--- config.mk ---
export PLATFORM = asap7
export DESIGN_NAME = wbu_rf_writer_flat
export DESIGN_NICKNAME = d
export VERILOG_FILES = /design/src/rtl/wbu_rf_writer_if.sv /design/src/rtl/wbu_rf_writer.sv /design/src/flat_wrapper.sv
export SDC_FILE = /design/constraint.sdc
export NUM_CORES = 1
export LEC_CHECK = 0
export BUFFER_PORTS_ARGS = -buffer_cell BUFx4_ASAP7_75t_R
export CORE_UTILIZATION = 52
export CORNER = BC
export CTS_CLUSTER_DIAMETER = 25
export DETAILED_ROUTE_END_ITERATION = 8
export PLACE_DENSITY = 0.77
export RECOVER_POWER = 50
export SYNTH_ARGS = -nofsm -noshare
export SYNTH_HDL_FRONTEND = slang
export SYNTH_SLANG_ARGS = --single-unit
--- constraint.sdc ---
# times in ps, capacitances in fF
create_clock -name clk -period 290 [get_ports clk]
set_clock_uncertainty 20 [all_clocks]
set_input_delay 0 -clock clk [delete_from_list [all_inputs] [get_ports clk]]
set_output_delay 0 -clock clk [all_outputs]
set_load 2 [all_outputs]
--- src/rtl/wbu_rf_writer_if.sv ---
// Bundle between the write-back unit, the execute stage, the memory read port
// and the register-file write port.
interface wbu_rf_writer_if #(
   parameter int CPU_WIDTH  = 32,
   parameter int REG_ADDR_W = 5
);
   // Handshakes: a transfer happens on a rising edge where valid && ready are both
   // high; the producer holds its payload steady while valid is high, and valid
   // never depends on ready. Here in_ready and mem_rready are pure state decodes.
   logic                  in_valid;
   logic                  in_ready;
   logic [REG_ADDR_W-1:0] in_rd;
   logic                  in_rf_wen;
   logic                  in_is_load;
   logic [2:0]            in_funct3;
   logic [CPU_WIDTH-1:0]  in_result;
   logic [CPU_WIDTH-1:0]  in_pc;
   logic                  mem_rvalid;
   logic                  mem_rready;
   logic [CPU_WIDTH-1:0]  mem_rdata;
   logic                  rf_wen;
   logic [REG_ADDR_W-1:0] rf_waddr;
   logic [CPU_WIDTH-1:0]  rf_wdata;
   logic                  commit_valid;
   logic [CPU_WIDTH-1:0]  commit_pc;

   modport slave (
      input  in_valid, in_rd, in_rf_wen, in_is_load, in_funct3, in_result, in_pc,
      input  mem_rvalid, mem_rdata,
      output in_ready, mem_rready,
      output rf_wen, rf_waddr, rf_wdata, commit_valid, commit_pc
   );

   modport master (
      output in_valid, in_rd, in_rf_wen, in_is_load, in_funct3, in_result, in_pc,
      output mem_rvalid, mem_rdata,
      input  in_ready, mem_rready,
      input  rf_wen, rf_waddr, rf_wdata, commit_valid, commit_pc
   );
endinterface

--- src/rtl/wbu_rf_writer.sv ---
// Write-back unit: retires execute-stage results into the register file,
// waiting on memory for loads and extending the returned byte/half/word.
module wbu_rf_writer #(
   parameter int CPU_WIDTH  = 32,
   parameter int REG_ADDR_W = 5,
   parameter int TIMEOUT    = 255
) (
   input  logic            clk,
   input  logic            rst,
   wbu_rf_writer_if.slave  bus,
   output logic            busy,
   output logic            timeout_err
);

   localparam int CNT_W = (TIMEOUT < 2) ? 1 : $clog2(TIMEOUT + 1);
   // Abort is decided on the TIMEOUT-th consecutive empty WAIT_MEM cycle.
   localparam logic [CNT_W-1:0] CNT_LAST = CNT_W'((TIMEOUT == 0) ? 0 : TIMEOUT - 1);

   typedef enum logic {IDLE, WAIT_MEM} state_t;

   state_t                state_q, state_d;
   logic [REG_ADDR_W-1:0] rd_q, rd_d;
   logic                  wen_q, wen_d;
   logic [2:0]            funct3_q, funct3_d;
   logic [1:0]            addr_q, addr_d;
   logic [CPU_WIDTH-1:0]  pc_q, pc_d;
   logic [CNT_W-1:0]      cnt_q, cnt_d;
   logic                  rf_wen_q, rf_wen_d;
   logic [REG_ADDR_W-1:0] rf_waddr_q, rf_waddr_d;
   logic [CPU_WIDTH-1:0]  rf_wdata_q, rf_wdata_d;
   logic                  commit_valid_q, commit_valid_d;
   logic [CPU_WIDTH-1:0]  commit_pc_q, commit_pc_d;
   logic                  timeout_err_q, timeout_err_d;

   logic [7:0]            byte_sel;
   logic [15:0]           half_sel;
   logic [CPU_WIDTH-1:0]  load_ext;

   always_comb begin
      byte_sel = bus.mem_rdata[{addr_q, 3'b000} +: 8];
      half_sel = bus.mem_rdata[{addr_q[1], 4'b0000} +: 16];
      case (funct3_q)
         3'b000:  load_ext = {{(CPU_WIDTH-8){byte_sel[7]}}, byte_sel};
         3'b100:  load_ext = {{(CPU_WIDTH-8){1'b0}}, byte_sel};
         3'b001:  load_ext = {{(CPU_WIDTH-16){half_sel[15]}}, half_sel};
         3'b101:  load_ext = {{(CPU_WIDTH-16){1'b0}}, half_sel};
         default: load_ext = bus.mem_rdata;
      endcase
   end

   always_comb begin
      state_d        = state_q;
      rd_d           = rd_q;
      wen_d          = wen_q;
      funct3_d       = funct3_q;
      addr_d         = addr_q;
      pc_d           = pc_q;
      cnt_d          = cnt_q;
      rf_wen_d       = 1'b0;
      rf_waddr_d     = rf_waddr_q;
      rf_wdata_d     = rf_wdata_q;
      commit_valid_d = 1'b0;
      commit_pc_d    = commit_pc_q;
      timeout_err_d  = 1'b0;
      case (state_q)
         IDLE: begin
            if (bus.in_valid) begin
               if (bus.in_is_load) begin
                  state_d  = WAIT_MEM;
                  rd_d     = bus.in_rd;
                  wen_d    = bus.in_rf_wen;
                  funct3_d = bus.in_funct3;
                  addr_d   = bus.in_result[1:0];
                  pc_d     = bus.in_pc;
                  cnt_d    = '0;
               end else begin
                  rf_wen_d       = bus.in_rf_wen && (bus.in_rd != '0);
                  rf_waddr_d     = bus.in_rd;
                  rf_wdata_d     = bus.in_result;
                  commit_valid_d = 1'b1;
                  commit_pc_d    = bus.in_pc;
               end
            end
         end
         WAIT_MEM: begin
            // Data arriving on the last allowed cycle still wins over the abort.
            if (bus.mem_rvalid) begin
               state_d        = IDLE;
               rf_wen_d       = wen_q && (rd_q != '0);
               rf_waddr_d     = rd_q;
               rf_wdata_d     = load_ext;
               commit_valid_d = 1'b1;
               commit_pc_d    = pc_q;
            end else if ((TIMEOUT != 0) && (cnt_q == CNT_LAST)) begin
               state_d       = IDLE;
               timeout_err_d = 1'b1;
            end else begin
               cnt_d = cnt_q + CNT_W'(1);
            end
         end
         default: state_d = IDLE;
      endcase
   end

   always_ff @(posedge clk or posedge rst) begin
      if (rst) begin
         state_q        <= IDLE;
         rd_q           <= '0;
         wen_q          <= 1'b0;
         funct3_q       <= '0;
         addr_q         <= '0;
         pc_q           <= '0;
         cnt_q          <= '0;
         rf_wen_q       <= 1'b0;
         rf_waddr_q     <= '0;
         rf_wdata_q     <= '0;
         commit_valid_q <= 1'b0;
         commit_pc_q    <= '0;
         timeout_err_q  <= 1'b0;
      end else begin
         state_q        <= state_d;
         rd_q           <= rd_d;
         wen_q          <= wen_d;
         funct3_q       <= funct3_d;
         addr_q         <= addr_d;
         pc_q           <= pc_d;
         cnt_q          <= cnt_d;
         rf_wen_q       <= rf_wen_d;
         rf_waddr_q     <= rf_waddr_d;
         rf_wdata_q     <= rf_wdata_d;
         commit_valid_q <= commit_valid_d;
         commit_pc_q    <= commit_pc_d;
         timeout_err_q  <= timeout_err_d;
      end
   end

   assign bus.in_ready     = (state_q == IDLE);
   assign bus.mem_rready   = (state_q == WAIT_MEM);
   assign bus.rf_wen       = rf_wen_q;
   assign bus.rf_waddr     = rf_waddr_q;
   assign bus.rf_wdata     = rf_wdata_q;
   assign bus.commit_valid = commit_valid_q;
   assign bus.commit_pc    = commit_pc_q;
   assign busy             = (state_q != IDLE);
   assign timeout_err      = timeout_err_q;

endmodule

--- src/flat_wrapper.sv ---
// flat-port wrapper written by rule: the top's interface ports become plain ports
module wbu_rf_writer_flat 
#(
   parameter int CPU_WIDTH  = 32,
   parameter int REG_ADDR_W = 5,
   parameter int TIMEOUT    = 255
)
  (clk, rst, busy, timeout_err, bus_in_valid, bus_in_rd, bus_in_rf_wen, bus_in_is_load, bus_in_funct3, bus_in_result, bus_in_pc, bus_mem_rvalid, bus_mem_rdata, bus_in_ready, bus_mem_rready, bus_rf_wen, bus_rf_waddr, bus_rf_wdata, bus_commit_valid, bus_commit_pc);
  wbu_rf_writer_if #(.CPU_WIDTH(CPU_WIDTH), .REG_ADDR_W(REG_ADDR_W)) bus_i ();
  input  logic clk;
  input  logic rst;
  output logic busy;
  output logic timeout_err;
  input wire logic [$bits(bus_i.in_valid)-1:0] bus_in_valid;
  input wire logic [$bits(bus_i.in_rd)-1:0] bus_in_rd;
  input wire logic [$bits(bus_i.in_rf_wen)-1:0] bus_in_rf_wen;
  input wire logic [$bits(bus_i.in_is_load)-1:0] bus_in_is_load;
  input wire logic [$bits(bus_i.in_funct3)-1:0] bus_in_funct3;
  input wire logic [$bits(bus_i.in_result)-1:0] bus_in_result;
  input wire logic [$bits(bus_i.in_pc)-1:0] bus_in_pc;
  input wire logic [$bits(bus_i.mem_rvalid)-1:0] bus_mem_rvalid;
  input wire logic [$bits(bus_i.mem_rdata)-1:0] bus_mem_rdata;
  output wire logic [$bits(bus_i.in_ready)-1:0] bus_in_ready;
  output wire logic [$bits(bus_i.mem_rready)-1:0] bus_mem_rready;
  output wire logic [$bits(bus_i.rf_wen)-1:0] bus_rf_wen;
  output wire logic [$bits(bus_i.rf_waddr)-1:0] bus_rf_waddr;
  output wire logic [$bits(bus_i.rf_wdata)-1:0] bus_rf_wdata;
  output wire logic [$bits(bus_i.commit_valid)-1:0] bus_commit_valid;
  output wire logic [$bits(bus_i.commit_pc)-1:0] bus_commit_pc;
  assign bus_i.in_valid = bus_in_valid;
  assign bus_i.in_rd = bus_in_rd;
  assign bus_i.in_rf_wen = bus_in_rf_wen;
  assign bus_i.in_is_load = bus_in_is_load;
  assign bus_i.in_funct3 = bus_in_funct3;
  assign bus_i.in_result = bus_in_result;
  assign bus_i.in_pc = bus_in_pc;
  assign bus_i.mem_rvalid = bus_mem_rvalid;
  assign bus_i.mem_rdata = bus_mem_rdata;
  assign bus_in_ready = bus_i.in_ready;
  assign bus_mem_rready = bus_i.mem_rready;
  assign bus_rf_wen = bus_i.rf_wen;
  assign bus_rf_waddr = bus_i.rf_waddr;
  assign bus_rf_wdata = bus_i.rf_wdata;
  assign bus_commit_valid = bus_i.commit_valid;
  assign bus_commit_pc = bus_i.commit_pc;
  wbu_rf_writer #(.CPU_WIDTH(CPU_WIDTH), .REG_ADDR_W(REG_ADDR_W), .TIMEOUT(TIMEOUT)) u_core (.clk(clk), .rst(rst), .bus(bus_i), .busy(busy), .timeout_err(timeout_err));
endmodule
==> metrics.md, run 1 <==
| Metric | Value |
|---|---|
| Die width | 15.6 um |
| Fin nets | 1562 |
| Worst Setup SP | u_core.bus.mem_rready |
| DRT Wirelength | 3.37 mm |
| Hpwl dp | 1.63 mm |
| CTS max path bufs | 2 |
| Clock root cell | BUFx4 |
| Postcts setup bufs | 0 |
| CP arrival | 324 ps |
| Hold Path Origin | bus_mem_rdata[23] |
| Worst-Skew Late Latency | 62 ps |
| Worst setup margin | -54.4 ps |
| Register bit total from synthesis | 124 |
| Reg2reg start | u_core.bus.mem_rready |
| Slew Limit Fails | 0 |
| Clock Sink Count | 124 |
| Die ar. | 244 um^2 |
| Reg clk slew, reported paths | 11 ps |
| Fmax | 2900 MHz |
| Share of layout cells above drive strength 1 | 58.7% |
| Total gr overflow | 0 |
| Failing checks | negative hold slack, negative setup slack |
| CP Cell Sequence | INVx2 > BUFx6f > BUFx4 |
| Critical-path top delay cell | BUFx4 |
| Syn_area_per_cell | 0.141 um^2 |
| H-tree depth | 4 |
| RePlAce Congestion | 0.599 |
| CTS Buf Count | 17 |
| Vias | 10570 |
| DR iter-0 viols | 281 |
| M4 Wirelength | 479 um |
| CP Launch Type | flip-flop |
| Worst VDD drop | 7.51 mV |
| Largest net degree at the start of global routing | 102 |
| Routed vias/inst | 6.75 |
| WP data required | 270 ps |
| Crit end category | primary output |
| CTS tree | built |
| DIE HEIGHT | 15.6 um |
| Core area | 183 um^2 |
| Area share of the largest cell type after synthesis | 48.7% |
| Number of global-route vias before repair | 8233 |
| Kind of critical path | reg -> out |
| Site Rows | 50 |
| Maxcap violations | 0 |
| Post-Place Cells | 1052 |
| Top delay family on crit path | buffers and inverters |
| Number of routed nets with antenna violations | 0 |
| Area growth, synth to finish | 67.4% |
| Top cells by area, synth | DFFASRHQNx1 49%, NAND2x1 7.7%, AO21x1 6.4%, OA211x2 5.6%, OA21x2 5.5% |
| YS warnings | 1 |
| Hold WS | -21.4 ps |
| Final Setup Violations | 28 |
| Worst Max-Slew Pin Slew | 308 ps |
| Mapped cell area | 96.5 um^2 |
| Post-CTS sizing | 0 |
| Final period utilization | 119% |
| Residual DRC | 0 |
| Lkg Pwr | 88.4 nW |
| Worst-path fanout max | 101 |
| Initial Util | 52.7% |
| CP peak stage delay | 66 ps |
| Finished Layout Cells | 1565 |
| Pwr Density | 16900 nW/um^2 |
| M2 wire length | 992 um |
| Crit path buffers/inverters | 3 |
| First-pass GRT wire length | 4.11 mm |
| Sequential area share after synthesis | 48.7% |
| Final min period | 344 ps |
| Fin. Hold Viols | 4 |
| Tot GR Track Use | 13.0% |
| IO Pins | 185 |
| Count of input and output buffers | 184 |
| # diodes | 0 |
| Drt first pass iters | 4 |
| Hold WC Path Type | in -> reg |
| Synth area leader | DFFASRHQNx1 |
| Wire length on M3 | 1.75 mm |
| Outcome | complete, but fails checks |
| Cell variety after synth | 30 |
| DR WL/cell | 2.15 um |
| Hold_buf cts | 218 |
| Slew headroom | 3.89% |
| Mapped Cells | 683 |
-- final cells by class --
class	count	area, um^2
Tap cell	100	2.92
Clock buffer	25	4.74
Sequential cell	124	47.0
Inverter	95	4.20
Tie cell	124	5.42
Multi-Input combinational cell	413	41.4
Timing Repair Buffer	677	55.0
Clock inverter	7	0.802
Fill cell	602	21.5
-- through the flow --
stage | cell area [um^2] | utilization (%) | setup slack, ps | total power, mW | setup TNS (ps)
after floorplan | 102 | - | 39.7 | 1.42 | 0
after global placement | 121 | 66.1 | 41.7 | 1.70 | 0
after detailed placement | 121 | 66.1 | 38.1 | 1.71 | 0
after CTS | 142 | 77.8 | 22.6 | 2.55 | 0
after global routing | 161 | 88.2 | -25.7 | 2.79 | -59.7
final | 161 | 88.2 | -54.4 | 2.73 | -608
-- where the power goes --
| group | switching [mW] | internal, mW |
|---|---|---|
| Combinational | 0.482 | 0.641 |
| Sequential | 0.0970 | 0.766 |
| Clock | 0.284 | 0.463 |
| Total | 0.863 | 1.87 |
-- cell usage in the layout, fill, tap and decap left out, types with 2 or more instances in the layout --
cell / netlist / final
TIEHIx1: 1 / 124
INVx3: 0 / 4
INVx1: 93 / 92
BUFx6f: 2 / 3
AND5x1: 2 / 2
INVx2: 2 / 3
AO221x1: 8 / 8
XOR2x2: 2 / 2
AO21x1: 71 / 71
AOI21x1: 8 / 8
AOI221x1: 7 / 7
OA211x2: 46 / 46
OAI21x1: 4 / 4
OR3x1: 3 / 3
DFFASRHQNx1: 124 / 124
BUFx4: 0 / 185
NAND2x1: 85 / 85
AND3x1: 32 / 32
BUFx10: 0 / 16
OR5x1: 3 / 3
BUFx3: 2 / 6
OR2x2: 8 / 8
NOR2x1: 2 / 2
AND2x4: 2 / 2
AND4x1: 16 / 16
OA21x2: 52 / 52
BUFx8: 0 / 3
AND2x2: 37 / 37
BUFx12: 0 / 3
OR4x1: 19 / 19
AOI211x1: 3 / 3
BUFx2: 45 / 486
-- tightest hold or removal path, cell delays in order --
cell and delay [ps]:
BUFx4 17, AND4x1 14, OR4x1 25, BUFx2 13
-- synth_stat cells (all sizes together) --
library cell,count
XOR2,2
AO22,1
TIEHI,1
AND2,39
DFFASRHQN,124
AND5,2
BUF,50
AND3,32
OA21,52
OA211,46
NAND2,85
AOI221,7
NAND3,2
INV,95
NOR2,2
OR5,3
OR4,19
AND4,16
OR2,8
AO221,8
AOI21,8
AOI211,3
OAI21,4
OR3,3
AO21,71
-- sequential cells by signal, indices dropped and copies added, names as in the netlist --
| signal | flops |
|---|---|
| u_core.bus.commit_pc | 32 |
| u_core.bus.rf_wdata | 32 |
| u_core.pc_q | 32 |
| u_core.cnt_q | 8 |
| u_core.bus.rf_waddr | 5 |
| u_core.rd_q | 5 |
| u_core.funct3_q | 3 |
| u_core.addr_q | 2 |
| u_core.bus.commit_valid | 1 |
| u_core.bus.mem_rready | 1 |
| u_core.bus.rf_wen | 1 |
| u_core.timeout_err | 1 |
| u_core.wen_q | 1 |
-- routing by layer --
metal	part of all wire [%]	GRT usage, %
M4	14	4.36
M6	0.030	0
M7	0	0
M3	52	26.7
M2	29	29.4
M5	4.3	3.40
-- logic make-up (layout without fill, tap and decap cells) --
family	count (synthesis)	in the layout	synth area share, %
flops	124	124	48.7
buf+inv	145	804	8.49
compound gates	200	200	22.3
xor+xnor	2	2	0.332
other cells	1	124	0.0453
simple gates	211	211	20.1
-- path summary, 6_finish.rpt --
path | endpoint | slack, ps | depth (start not counted)
worst max-delay path | busy | -54 | 3
worst min-delay path | u_core.bus.rf_wdata[23] | -21 | 4
worst max register to register | u_core.bus.rf_wdata[7] | -35 | 6
worst min register to register | u_core.bus.commit_pc[6] | 28 | 2
max in group asynchronous | u_core.bus.rf_wdata[17] | 143 | 8
min in group asynchronous | u_core.pc_q[13] | 24 | 8
Power figures use the tool's default switching activity.
==> run 2, diff against run 1 <==
Settings changed: CORE_ASPECT_RATIO set to 1.4.
==> run 2 against run 1 <==
  * The flow still finishes with violations (negative hold slack, negative setup slack)
  * Setup slack better by 52 ps
  * Die area increased by 0.31%
  * Power up 0.16%
  * Global-route usage fell by 0.16 points
  * Flip-flop and latch count did not move
  * Non-clock buffer count is 7 higher
  * Count of clock-buffer cells in the layout rose by 2
  * First-iteration DRC count decreased by 14%
  * Wire length shrank 0.27%
  * Final area rose by 0.52%
  * Critical path depth is 5 higher
  * Sequential power about the same
  * Critical endpoint is now u_core.rd_q[2]
==> metrics.md, run 2 (synthesized netlist as in run 1, its figures left out) <==
| Metric | Value |
|---|---|
| GRT busiest layer | M3 |
| CP Cell Sequence | BUFx3 > NAND3x2 > BUFx2 > BUFx2 > BUFx6f > NAND2x1 > OA21x2 > BUFx2 |
| Maxcap violations | 0 (unchanged) |
| Net Sw Frac | 30.9% (-0.68 points) |
| Commonest non-fill, non-tap cells in the layout | 494 x BUFx2, 185 x BUFx4, 124 x DFFASRHQNx1, 124 x TIEHIx1, 92 x INVx1 |
| Final period utilization | 101% (-18 points) |
| Clk pwr share | 27.7% (+0.4 points) |
| Fmax | 3420 MHz (+18%) |
| Reg clk slew, reported paths | 11 ps (about the same) |
| Clock root cell | BUFx4 |
| Setup TNS | -2.92 ps (+605 ps) |
| Number of routed nets with antenna violations | 0 (unchanged) |
| DR iter-0 viols | 242 (-14%) |
| Critical-path top delay cell | DFFASRHQNx1 |
| Site Rows | 59 (+18%) |
| M3 usage | 28.2% (+1.6 points) |
| Slew Limit Fails | 0 (unchanged) |
| CTS tree | built |
| Worst setup margin | -2.42 ps (+52.0 ps) |
| Die ar. | 245 um^2 (+0.31%) |
| Worst-path fanout max | 58 (-43%) |
| CTS Buf Count | 17 (unchanged) |
| RePlAce Congestion | 0.561 (-6.3%) |
| Worst VDD drop | 5.82 mV (-23%) |
| Kind of critical path | reg -> reg |
| Hold WS | -17.1 ps (+4.33 ps) |
| Routed vias/inst | 6.62 (-2.0%) |
| Worst Reg-to-Reg Cells | 8 (+2) |
| H-tree depth | 4 (unchanged) |
| Die width | 13.5 um (-14%) |
| Hold WC Path Type | in -> reg |
| DRT Wirelength | 3.36 mm (-0.27%) |
| Pwr Density | 16900 nW/um^2 (-0.36%) |
| Residual DRC | 0 (unchanged) |
| RSZ-0062 raised after global routing | false |
| # diodes | 0 (unchanged) |
| Most common cell after layout, fill and taps aside | BUFx2 |
| Final min period | 292 ps (-52.0 ps) |
| Most used cell, CP | BUFx2 |
| Total gr overflow | 0 (unchanged) |
| Share of layout cells above drive strength 1 | 58.8% (+0.14 points) |
| Largest net degree at the start of global routing | 102 (unchanged) |
| Drt first pass iters | 4 (unchanged) |
| Final Setup Violations | 2 (-93%) |
| Crit end category | flip-flop |
| Tot GR Track Use | 12.9% (-0.16 points) |
| Core area | 182 um^2 (-0.33%) |
| Outcome | complete, but fails checks |
| Worst hold stages | 4 (unchanged) |
| CP Launch Type | flip-flop |
| CTS max path bufs | 2 (unchanged) |
| Initial Util | 52.9% (+0.18 points) |
| DR WL/cell | 2.12 um (-1.7%) |
| CP arrival | 320 ps (-4 ps) |
| Slew headroom | 38.0% (+34 points) |
| Fin. Hold Viols | 3 (-1) |
| Grt M2 use | 27.5% (-1.9 points) |
| Count of input and output buffers | 184 (unchanged) |
| Power Internal | 1.89 mW (+1.2%) |
| Combinational share of power | 40.7% (-0.4 points) |
| Post-CTS sizing | 0 (unchanged) |
| WP data required | 318 ps (+48 ps) |
| Fill count | 612 (+1.7%) |
| Placement Cell Area | 122 um^2 (+0.43%) |
| First-pass GRT wire length | 4.02 mm (-2.1%) |
| Worst-Skew Late Latency | 62 ps (about the same) |
| Design area | 162 um^2 (+0.52%) |
| Vias | 10509 (-0.58%) |
| DIE HEIGHT | 18.1 um (+16%) |
| IO Pins | 185 (unchanged) |
| Sequential share of power | 31.5% (about the same) |
| Fin nets | 1569 (+0.45%) |
| Hpwl dp | 1.65 mm (+1.1%) |
| CP peak stage delay | 52 ps (-13 ps) |
| Sw Pwr | 846 uW (-2.0%) |
| M4 usage | 3.78% (-0.58 points) |
| Worst Max-Slew Pin Slew | 198 ps (-109 ps) |
| Lkg Pwr | 88.8 nW (+0.49%) |
| Clock Sink Count | 124 (unchanged) |
| Area growth, synth to finish | 68.2% |
| Number of global-route vias before repair | 8209 (-0.29%) |
| Failing checks | negative hold slack, negative setup slack |
==> run 2: path summary, 6_finish.rpt <==
path / start / end / slack, ps
worst max-delay path: u_core.bus.mem_rready / u_core.rd_q[2] / -2
worst min register to register: u_core.bus.rf_waddr[2] / u_core.bus.rf_waddr[2] / 28
worst min-delay path: bus_mem_rdata[24] / u_core.bus.rf_wdata[24] / -17
min in group asynchronous: rst / u_core.bus.commit_pc[10] / 28
max in group asynchronous: rst / u_core.bus.rf_wdata[10] / 153
worst max register to register: u_core.bus.mem_rready / u_core.rd_q[2] / -2
==> run 2: worst max-delay path: cells and delay by family, from the launching register on <==
kind	cells	cell delay, ps
buf+inv	5	103
flops	1	52
simple gates	2	35
compound gates	1	20
==> run 2: power groups by stage <==
stage	clock, mW	combinational, mW	sequential [mW]
after floorplan	0	0.565	0.852
after global placement	0	0.838	0.863
after detailed placement	0	0.843	0.864
after CTS	0.753	0.958	0.855
after global routing	0.776	1.15	0.868
final	0.759	1.11	0.863
==> run 2: cell type report <==
type	instances	area [um^2]	area share, %
repair buffers	684	55.5	34.2
tie cells	124	5.42	3.34
inverters	95	4.20	2.59
well taps	118	3.44	2.12
multi-input cells	413	41.4	25.5
clock buffers	27	5.10	3.14
flip-flops and latches	124	47.0	29.0
clock inverters	3	0.248	0.153
==> run 2: layer usage <==
layer | routed length [um] | part of all wire (%)
M2 | 946 | 28
M3 | 1830 | 54
M4 | 478 | 14
M5 | 109 | 3.2
M6 | 0 | 0
M7 | 0 | 0
==> run 2: repair_timing <==
action,4_1_cts,5_1_grt
endpoints found under the setup margin,0,0
hold buffers,222,266
setup buffers,0,0
endpoints found under the hold margin,206,104
==> run 2: through the flow <==
step	hold WS, ps	power, mW	util, %	instances	worst slack (ps)
2_1_floorplan	-15.1	1.42	-	806	39.7
3_3_place_gp	2.32	1.70	66.6	1070	49.5
3_5_place_dp	2.41	1.71	66.6	1070	46.7
4_1_cts	-44.2	2.57	78.4	1322	13.8
5_1_grt	-20.4	2.79	89.0	1588	0.445
6_report	-17.1	2.74	89.0	1588	-2.42
==> run 3, diff against run 2 <==
Settings changed: SETUP_SLACK_MARGIN set to 10.0.
==> run 3 against run 2 <==
  * The flow finishes with violations (negative hold slack)
  * Hold slack got worse by 13 ps
  * Setup slack gained 5.2 ps
  * Largest cell class unchanged
  * Register-to-register slack gained 5 ps
  * Critical path type unchanged
  * Clock power about the same
  * Non-clock buffer count is 2 lower
  * Combinational power barely moved
  * Flip-flop and latch count did not move
  * Sequential power is essentially flat
  * Sequential share of layout area barely moved
  * Critical path depth is the same
  * Power is 0.26% lower
==> metrics.md, run 3 (synthesized netlist as in run 1, its figures left out) <==
| Metric | Value |
|---|---|
| Hold WC Path Type | in -> reg |
| DR iter-0 viols | 233 (-3.7%) |
| Postcts setup bufs | 0 (unchanged) |
| Hold WS | -30.3 ps (-13.2 ps) |
| Crit end category | flip-flop |
| Power after layout | 2.73 mW (-0.26%) |
| Initial Util | 52.9% (unchanged) |
| Residual DRC | 0 (unchanged) |
| Top delay family on crit path | buffers and inverters |
| Tot GR Track Use | 12.9% (about the same) |
| Hpwl dp | 1.65 mm (unchanged) |
| CP peak stage delay | 52 ps (about the same) |
| Area growth, synth to finish | 68.1% (about the same) |
| Final period utilization | 99.0% (-1.8 points) |
| Outcome | complete, but fails checks |
| Critical-path top delay cell | DFFASRHQNx1 |
| Slew headroom | 16.8% (-21 points) |
| Kind of critical path | reg -> reg |
| DIE HEIGHT | 18.1 um (unchanged) |
| CTS max path bufs | 2 (unchanged) |
| Number of global-route vias before repair | 8197 (-0.15%) |
| Worst-Skew Late Latency | 63 ps (+2 ps) |
| RePlAce Congestion | 0.561 (unchanged) |
| Die ar. | 245 um^2 (unchanged) |
| Post-Route Utilization | 88.9% (about the same) |
| First-pass GRT wire length | 4.02 mm (about the same) |
| Pwr Density | 16800 nW/um^2 (-0.19%) |
| Worst Max-Slew Pin Slew | 266 ps (+67.9 ps) |
| CTS Buf Count | 17 (unchanged) |
| Maxcap violations | 0 (unchanged) |
| Core area | 182 um^2 (unchanged) |
| Most common cell after layout, fill and taps aside | BUFx2 |
| CP Cell Sequence | BUFx3 > NAND3x2 > BUFx2 > BUFx2 > BUFx6f > NAND2x1 > OA21x2 > BUFx2 |
| H-tree depth | 4 (unchanged) |
| Number of routed nets with antenna violations | 0 (unchanged) |
| CP arrival | 315 ps (-5 ps) |
| Lkg Pwr | 88.8 nW (about the same) |
| Setup TNS | 0 ps (+2.92 ps) |
| Finished Layout Cells | 1586 (-0.13%) |
| Drt first pass iters | 4 (unchanged) |
| IO Pins | 185 (unchanged) |
| Count of input and output buffers | 184 (unchanged) |
| Most used cell, CP | BUFx2 |
| WP data required | 318 ps (about the same) |
| Commonest non-fill, non-tap cells in the layout | 492 x BUFx2, 185 x BUFx4, 124 x DFFASRHQNx1, 124 x TIEHIx1, 92 x INVx1 |
| Slew Limit Fails | 0 (unchanged) |
| DR WL/cell | 2.10 um (-0.62%) |
| Fin. Hold Viols | 4 (+1) |
| Final min period | 287 ps (-5.22 ps) |
| Vias | 10491 (-0.17%) |
| Clock root cell | BUFx4 |
| Site Rows | 59 (unchanged) |
| Worst VDD drop | 5.81 mV (about the same) |
| Reg clk slew, reported paths | 11 ps (about the same) |
| CP Launch Type | flip-flop |
| Worst-path fanout max | 58 (unchanged) |
| # diodes | 0 (unchanged) |
| Largest net degree at the start of global routing | 102 (unchanged) |
| Post-Place Cells | 1070 (unchanged) |
| RSZ-0062 raised after global routing | true |
| Routed vias/inst | 6.61 (about the same) |
| Share of layout cells above drive strength 1 | 58.8% (about the same) |
| Clock Sink Count | 124 (unchanged) |
| Fmax | 3480 MHz (+1.8%) |
| Final Setup Violations | 0 (-2) |
| DRT Wirelength | 3.34 mm (-0.74%) |
| Failing checks | negative hold slack |
| Total gr overflow | 0 (unchanged) |
| CTS tree | built |
| Fin nets | 1567 (-0.13%) |
| Die width | 13.5 um (unchanged) |
| Crit path buffers/inverters | 5 (unchanged) |
run 3: timing repair:
item                                   in CTS  in global routing
resized for setup                           0                  1
setup endpoints to repair                   0                  5
hold buffers                              221                265
endpoints found under the hold margin     206                104
run 3: final cells by class:
cell class	count	area, um^2
Timing Repair Buffer	682	55.4
Tap cell	118	3.44
Multi-Input combinational cell	413	41.4
Fill cell	621	20.2
Clock buffer	27	5.10
Sequential cell	124	47.0
Tie cell	124	5.42
Clock inverter	3	0.248
Inverter	95	4.20
run 3: report_power, final:
part           total (mW)  switching [mW]  internal [mW]  leakage (nW)
clock               0.757           0.267          0.490          4.96
sequential          0.863          0.0971          0.766          14.6
combinational        1.11           0.477          0.633          69.2
total                2.73           0.841           1.89          88.8
run 3: metrics by stage:
step / hold slack (ps) / worst slack, ps / area (um^2)
floorplan: -15.1 / 39.7 / 102
global placement: 2.32 / 49.5 / 122
detailed placement: 2.41 / 46.7 / 122
CTS: -48.2 / 13.8 / 143
global route: -33.7 / 6.68 / 162
finish: -30.3 / 2.80 / 162
run 3: per-layer routing:
metal | vias up | track usage, % | wire length [um]
M3 | 1147 | 28.2 | 1800
M1 | 3737 | - | -
M4 | 143 | 3.82 | 456
M7 | - | 0 | 0
M6 | 0 | 0 | 0
M2 | 5464 | 27.4 | 948
M5 | 0 | 3.34 | 131
run 3: worst reg2reg max path, stage delays in order, from the launching register on:
cell	delay, ps
DFFASRHQNx1	52
BUFx3	34
NAND3x2	16
BUFx2	15
BUFx2	20
BUFx6f	24
NAND2x1	59
OA21x2	20
BUFx2	14
run 3: worst paths after layout:
path                       slack, ps                       to              startpoint  depth (start not counted)
max                                3           u_core.rd_q[2]   u_core.bus.mem_rready                          8
min                              -30  u_core.bus.rf_wdata[24]       bus_mem_rdata[24]                          3
max reg2reg                        3           u_core.rd_q[2]   u_core.bus.mem_rready                          8
min reg2reg                       28   u_core.bus.rf_waddr[2]  u_core.bus.rf_waddr[2]                          2
max in group asynchronous        156  u_core.bus.rf_wdata[11]                     rst                          8
min in group asynchronous         29  u_core.bus.commit_valid                     rst                          8
